File: config.mk
export PLATFORM = asap7
export DESIGN_NAME = regs
export DESIGN_NICKNAME = d
export VERILOG_FILES = /design/src/rtl/regs_pkg.sv /design/src/rtl/regs.sv
export SDC_FILE = /design/constraint.sdc
export NUM_CORES = 2
export LEC_CHECK = 0
export ABC_AREA = 1
export ABC_CLOCK_PERIOD_IN_PS = 320
export BUFFER_PORTS_ARGS = -buffer_cell BUFx2_ASAP7_75t_R
export CAP_MARGIN = 20
export CORE_ASPECT_RATIO = 0.8
export CORE_MARGIN = 1
export CORE_UTILIZATION = 40
export CORNER = BC
export DETAILED_ROUTE_END_ITERATION = 10
export GPL_TIMING_DRIVEN = 0
export PLACE_DENSITY = 0.62
export SLEW_MARGIN = 10
export SYNTH_ARGS = -nofsm -noshare
export SYNTH_HDL_FRONTEND = slang
export SYNTH_SLANG_ARGS = --single-unit
File: constraint.sdc
# times in ps, capacitances in fF
create_clock -name clk -period 320 [get_ports clk]
set_input_delay 16 -clock clk [delete_from_list [all_inputs] [get_ports clk]]
set_output_delay 16 -clock clk [all_outputs]
set_load 2 [all_outputs]
File: src/rtl/regs_pkg.sv
// Shared widths, constants and debug FSM encoding for the tc_l1 register file.
// Also holds the read-port bypass select used by both read ports and the debug path.
package regs_pkg;

  localparam int RegBus     = 32;
  localparam int RegAddrBus = 5;
  localparam int RegNum     = 32;

  localparam logic                  WriteEnable = 1'b1;
  localparam logic [RegBus-1:0]     ZeroWord    = '0;
  localparam logic [RegAddrBus-1:0] ZeroReg     = '0;

  typedef enum logic {
    DbgIdle = 1'b0,
    DbgAck  = 1'b1
  } dbg_state_e;

  // x0 reads as zero; otherwise the committing write wins over the stored value.
  function automatic logic [RegBus-1:0] bypass_sel(
    input logic [RegAddrBus-1:0] addr,
    input logic                  wr_hit,
    input logic [RegAddrBus-1:0] wr_addr,
    input logic [RegBus-1:0]     wr_data,
    input logic [RegBus-1:0]     arr_data
  );
    logic [RegBus-1:0] res;
    res = arr_data;
    if (addr == ZeroReg)
      res = ZeroWord;
    else if (wr_hit && (wr_addr == addr))
      res = wr_data;
    return res;
  endfunction

endpackage

File: src/rtl/regs.sv
// 32x32 GPR file: pipeline write port, two bypassed combinational read ports,
// and a single-outstanding debug req/ack port that yields to pipeline writes.
module regs
  import regs_pkg::*;
(
  input  logic                  clk,
  input  logic                  rst,
  input  logic                  reg_we_i,
  input  logic [RegAddrBus-1:0] reg_waddr_i,
  input  logic [RegBus-1:0]     reg_wdata_i,
  input  logic [RegAddrBus-1:0] raddr1_i,
  output logic [RegBus-1:0]     rdata1_o,
  input  logic [RegAddrBus-1:0] raddr2_i,
  output logic [RegBus-1:0]     rdata2_o,
  input  logic                  dbg_req_i,
  input  logic                  dbg_we_i,
  input  logic [RegAddrBus-1:0] dbg_addr_i,
  input  logic [RegBus-1:0]     dbg_wdata_i,
  output logic                  dbg_ack_o,
  output logic [RegBus-1:0]     dbg_rdata_o
);

  logic [RegNum-1:0][RegBus-1:0] mem_q;
  dbg_state_e                    state_q, state_d;
  logic [RegBus-1:0]             dbg_rdata_q, dbg_rdata_d;

  logic                  dbg_go;
  logic                  wr_en;
  logic                  wr_hit;
  logic [RegAddrBus-1:0] wr_addr;
  logic [RegBus-1:0]     wr_data;

  // A debug write only proceeds when the pipeline leaves the write port free.
  always_comb begin
    state_d = state_q;
    dbg_go  = 1'b0;
    case (state_q)
      DbgIdle: begin
        if (dbg_req_i && (!dbg_we_i || (reg_we_i != WriteEnable))) begin
          dbg_go  = 1'b1;
          state_d = DbgAck;
        end
      end
      DbgAck:  state_d = DbgIdle;
      default: state_d = DbgIdle;
    endcase
  end

  always_comb begin
    wr_en   = 1'b0;
    wr_addr = reg_waddr_i;
    wr_data = reg_wdata_i;
    if (reg_we_i == WriteEnable) begin
      wr_en = 1'b1;
    end else if (dbg_go && dbg_we_i) begin
      wr_en   = 1'b1;
      wr_addr = dbg_addr_i;
      wr_data = dbg_wdata_i;
    end
    wr_hit = wr_en && (wr_addr != ZeroReg);
  end

  assign rdata1_o = bypass_sel(raddr1_i, wr_hit, wr_addr, wr_data, mem_q[raddr1_i]);
  assign rdata2_o = bypass_sel(raddr2_i, wr_hit, wr_addr, wr_data, mem_q[raddr2_i]);

  always_comb begin
    dbg_rdata_d = dbg_rdata_q;
    if (dbg_go && !dbg_we_i)
      dbg_rdata_d = bypass_sel(dbg_addr_i, wr_hit, wr_addr, wr_data, mem_q[dbg_addr_i]);
  end

  // Entry 0 is never written, so it stays at its reset value of zero.
  always_ff @(posedge clk) begin
    if (rst) begin
      for (int i = 0; i < RegNum; i++) mem_q[i] <= ZeroWord;
      state_q     <= DbgIdle;
      dbg_rdata_q <= ZeroWord;
    end else begin
      if (wr_hit) mem_q[wr_addr] <= wr_data;
      state_q     <= state_d;
      dbg_rdata_q <= dbg_rdata_d;
    end
  end

  assign dbg_ack_o   = (state_q == DbgAck);
  assign dbg_rdata_o = dbg_rdata_q;

endmodule

Word-level counts from Yosys, hierarchy flattened
Index checks and enable logic that the tools add are counted.
W data, S select, Z words.
{"block": "word_totals", "register_bits": 1057, "in_bits": 89, "wordCells": 82}
{"block": "op_classes", "n_lt_le_gt_ge": 5, "n_eq_ne": 3, "muxes": 24, "bitwise_logic": 2, "n_reduce_logical": 14}
{"op": "$bwmux W1024", "count": 1}
{"op": "$bmux W32 S5", "count": 3}
{"op": "$mux W32", "count": 12}
{"op": "$demux W32 S5", "count": 1}
{"op": "$lt A5 B6 Y1 const B", "count": 4}
{"op": "$eq A5 B5 Y1", "count": 3}
{"op": "$logic_not A5 Y1", "count": 3}
{"op": "$mux W5", "count": 2}
{"op": "$logic_and A1 B1 Y1", "count": 8}
{"op": "$ge A5 B1 Y1 const B", "count": 1}
{"op": "$reduce_bool A5 Y1", "count": 1}
{"op": "$mux W1", "count": 4}
{"op": "$not A1 Y1", "count": 2}
{"op": "$pmux W1 S2", "count": 1}
{"op": "$logic_not A1 Y1", "count": 1}
{"op": "$logic_or A1 B1 Y1", "count": 1}

Logic depth before layout (Yosys ltp)
{"block": "depth", "depth_word": 13, "mapped_depth": 13, "mapped_depth_nobuf": 11}

Least setup slack after synthesis
No wires, ideal clock.
{"block": "synth_timing", "kind": "flip-flop to output port", "from": "reg state_q (netlist: dbg_ack_o)", "to": "out rdata1_o[13]", "arrival_time_ps": 260.7, "path_slack_ps": 43.3, "stages_incl_launch_ff": 13, "n_path_buf": 3, "cell_sequence": "DFFHQNx1 -> NAND2x2 -> NOR3x2 -> NAND2x1 -> OAI21x1 -> NAND2x2 -> INVx2 -> AOI21x1 -> BUFx6f -> BUFx3 -> BUFx3 -> NAND3x1 -> NAND2x1"}
{"block": "synth_between", "elab_chain_cells": 9}
{"item": "start: declaration", "line_no": "regs.sv:24", "rtl": "dbg_state_e state_q, state_d;"}
{"item": "start signal: assignment", "line_no": "regs.sv:76", "rtl": "state_q <= DbgIdle;"}
{"item": "start signal: assignment", "line_no": "regs.sv:80", "rtl": "state_q <= state_d;"}
{"item": "$mux W1 *", "line_no": "regs.sv:37", "rtl": "case (state_q)"}
{"item": "$logic_and A1 B1 Y1 *", "line_no": "regs.sv:55", "rtl": "end else if (dbg_go && dbg_we_i) begin"}
{"item": "$mux W5", "line_no": "regs.sv:55"}
{"item": "$mux W5", "line_no": "regs.sv:53", "rtl": "if (reg_we_i == WriteEnable) begin"}
{"item": "$reduce_bool A5 Y1", "line_no": "regs.sv:60", "rtl": "wr_hit = wr_en && (wr_addr != ZeroReg);"}
{"item": "$logic_and A1 B1 Y1", "line_no": "regs.sv:60"}
{"item": "$logic_and A1 B1 Y1", "line_no": "regs_pkg.sv:30", "rtl": "else if (wr_hit && (wr_addr == addr))"}
{"item": "$mux W32 *", "line_no": "regs_pkg.sv:30"}
{"item": "$mux W32 *", "line_no": "regs_pkg.sv:28", "rtl": "if (addr == ZeroReg)"}
{"item": "end: declaration", "line_no": "regs.sv:12", "rtl": "output logic [RegBus-1:0] rdata1_o,"}
Mark *: on every way between the ends. The rest lies on a longest branch, timed or not.

Worst setup path in the final report
{"block": "layout_timing", "from": "reg state_q (netlist: dbg_ack_o)", "to": "out rdata2_o[18]"}
{"block": "layout_between", "elab_chain_cells": 9}
{"item": "$mux W1 *", "line_no": "regs.sv:37"}
{"item": "$logic_and A1 B1 Y1 *", "line_no": "regs.sv:55"}
{"item": "$mux W5", "line_no": "regs.sv:55"}
{"item": "$mux W5", "line_no": "regs.sv:53"}
{"item": "$reduce_bool A5 Y1", "line_no": "regs.sv:60"}
{"item": "$logic_and A1 B1 Y1", "line_no": "regs.sv:60"}
{"item": "$logic_and A1 B1 Y1", "line_no": "regs_pkg.sv:30"}
{"item": "$mux W32 *", "line_no": "regs_pkg.sv:30"}
{"item": "$mux W32 *", "line_no": "regs_pkg.sv:28"}
{"item": "end: declaration", "line_no": "regs.sv:14", "rtl": "output logic [RegBus-1:0] rdata2_o,"}
Marks and branches as above.

==> metrics.txt <==
most used flip-flop cell after synthesis DFFHQNx1; Req. time, crit path 304 ps; clock sink count 1025; DRT Pass-1 Iters 9; leakage 759 nW; relative slew slack 0.592; Vias/cell 11.0; Starting DRT DRC Count 4145; critical-path cell list NAND2x2, NOR3x2, BUFx6f, NAND2x2, NAND2x2, BUFx6f, XOR2x2, NOR3x2, NAND2x2, BUFx6f, OAI21x1, NAND2x1, BUFx3; cells after synthesis 9880; violated checks negative setup slack; Synth Warn # 1; final antenna diode count 0; Overflow after GRT 0; Placer Congestion 0.919; most frequent CP cell NAND2x2; Max Cap Violations 0; DRC viols 0; post-route antenna net violation count 0; Hold Vio Cnt, Final 0; syn nets 9969; Crit Reg-Reg Startpoint dbg_ack_o; largest cells by area after synthesis DFFHQNx1, AOI21x1, AO21x1; pre-CTS setup slack -54.0 ps; nets 10500; Die ar. 3090 µm²; layout cell share with drive strength beyond 1 0.206; RSZ-0062 raised after global routing yes; Synth area leader DFFHQNx1; I/O Pins 186; vias in the first global route 91400; WP data arrival 391 ps; Final setup viols 976; WP buf/inv 4; sequential area share after synthesis 0.260; top cells by count, synth AO21x1, AOI21x1, NOR2x1, DFFHQNx1, OAI21x1; placed inst area 1180 µm²; M3 Wirelength 24100 µm; Syn-to-layout area delta 10.3%; setup tns final -16450 ps; crit-path max cell delay 47 ps; Yosys top cell area share 0.260; setup ws final -87.0 ps; Tcrit/Tclk final 1.27; CTS tree built; CORE AREA 2860 µm²; slew at the pin with the worst max-slew slack 131 ps; DRT Wirelength 68400 µm; CTS root buffer BUFx16f; WL M4 16700 µm; DR vias 122000; synthesized flop and latch total 1025; largest net degree at the start of global routing 28; maximum clock insertion buffer count 3; num rows 177; count of cell types in the netlist 35; final slew viol count 0; Hold Crit Start dbg_wdata_i[21]; htree depth 2; CP Max Fanout 5; critical path class register to output port; async set-reset flop share out of synthesis 0; Port Buf Inserts 170; Crit. End Element output port; post-route cell area 1270 µm²; Hold/Removal Path Class input pin to register; DR WL/cell 6.20 µm; Die H 50.0 µm; first-pass GRT wire length 83600 µm; Die X 61.9 µm; wl on M2 18100 µm; type of origin of the critical path register; delay-heaviest family, CP simple AND/OR/NAND/NOR gates; synthesized area 1150 µm²; worst vdd ir 0.0123 V; post-layout min period 407 ps; syn avg cell area 0.116 µm²; slowest cell on the critical path DFFHQNx1; critical path startpoint dbg_ack_o; Total GRT Usage 0.248; Achievable Freq 2460 MHz; Initial Util 0.402; Clk Latency, worst-skew pair 95 ps; Power Density 10600 nW/µm²; count leader, synth AO21x1; WHS 9.02 ps; Worst Skew 17.3 ps; clk slew on worst S/H paths 18 ps; CTS buffer count 54; HPWL after DPL 54000 µm; status finished, violations left
final timing paths:
check / cells after the start / slack (ps) / endpoint
min: 8 / 9 / mem_q[53]
max: 13 / -87 / rdata2_o[18]
max reg2reg: 12 / -31 / mem_q[794]
min reg2reg: 1 / 37 / mem_q[178]
flip-flops by register name (all words and copies together) (netlist names):
signal	count
dbg_ack_o	1
mem_q	992
dbg_rdata_o	32
where the power goes:
part	leakage (nW)	total [mW]	internal [mW]	switching, mW
clock	31.7	4.76	2.75	2.01
combinational	558	3.54	1.10	2.44
sequential	169	5.13	4.96	0.176
through the flow:
step,util,total power [mW],cells
after floorplan,-,7.43,9880
after global placement,0.412,8.34,10600
after detailed placement,0.412,8.36,10600
after CTS,0.434,13.1,10900
after global routing,0.443,13.4,11000
final,0.443,13.4,11000
worst min-delay path: cells and delay by family:
family / cells / cell delay [ps]
buf+inv: 4 / 50
simple gates: 2 / 17
compound gates: 2 / 26
routing by layer:
| metal | vias to the layer above | share of wire | global-route usage |
|---|---|---|---|
| M4 | 5041 | 0.24 | 0.247 |
| M3 | 17900 | 0.35 | 0.373 |
| M5 | 1831 | 0.080 | 0.108 |
| M2 | 61800 | 0.26 | 0.469 |
| M7 | - | 0.0054 | 0.00889 |
| M1 | 35100 | - | - |
| M6 | 227 | 0.054 | 0.0894 |
final cells by class:
class | instances | area (µm²)
Multi-Input combinational cell | 7118 | 751
Sequential cell | 1025 | 299
Fill cell | 14200 | 1590
Clock buffer | 77 | 28.4
Timing Repair Buffer | 521 | 47.0
Clock inverter | 24 | 5.25
Buffer | 1047 | 91.4
Tap cell | 533 | 15.5
Inverter | 692 | 31.6
cells in the final DEF (no fill, tap or decap), types with 169 or more instances in the layout:
cell,count
OAI21x1,1011
OA21x2,228
DFFHQNx1,1025
NAND2x1,560
AO21x1,1880
INVx1,641
NOR2x1,1094
AOI211x1,169
BUFx2,1059
AOI21x1,1462
BUFx3,268
cell families after synthesis:
logic type	after synthesis	synth area share
DFF	1025	0.260
AOI/OAI and AO/OA	5136	0.487
and+or+nand+nor	1971	0.157
xor gates and xnor gates	7	0.000976
buffers and inverters	1741	0.0951
what timing repair did:
item,in CTS,in global routing
resized for setup,435,364
gates cloned,10,40
setup endpoints to repair,924,1019
hold buffers,157,6
hold endpoints to repair,142,6
pin swaps,45,66
setup buffers,54,90
Power figures use the tool's default switching activity.
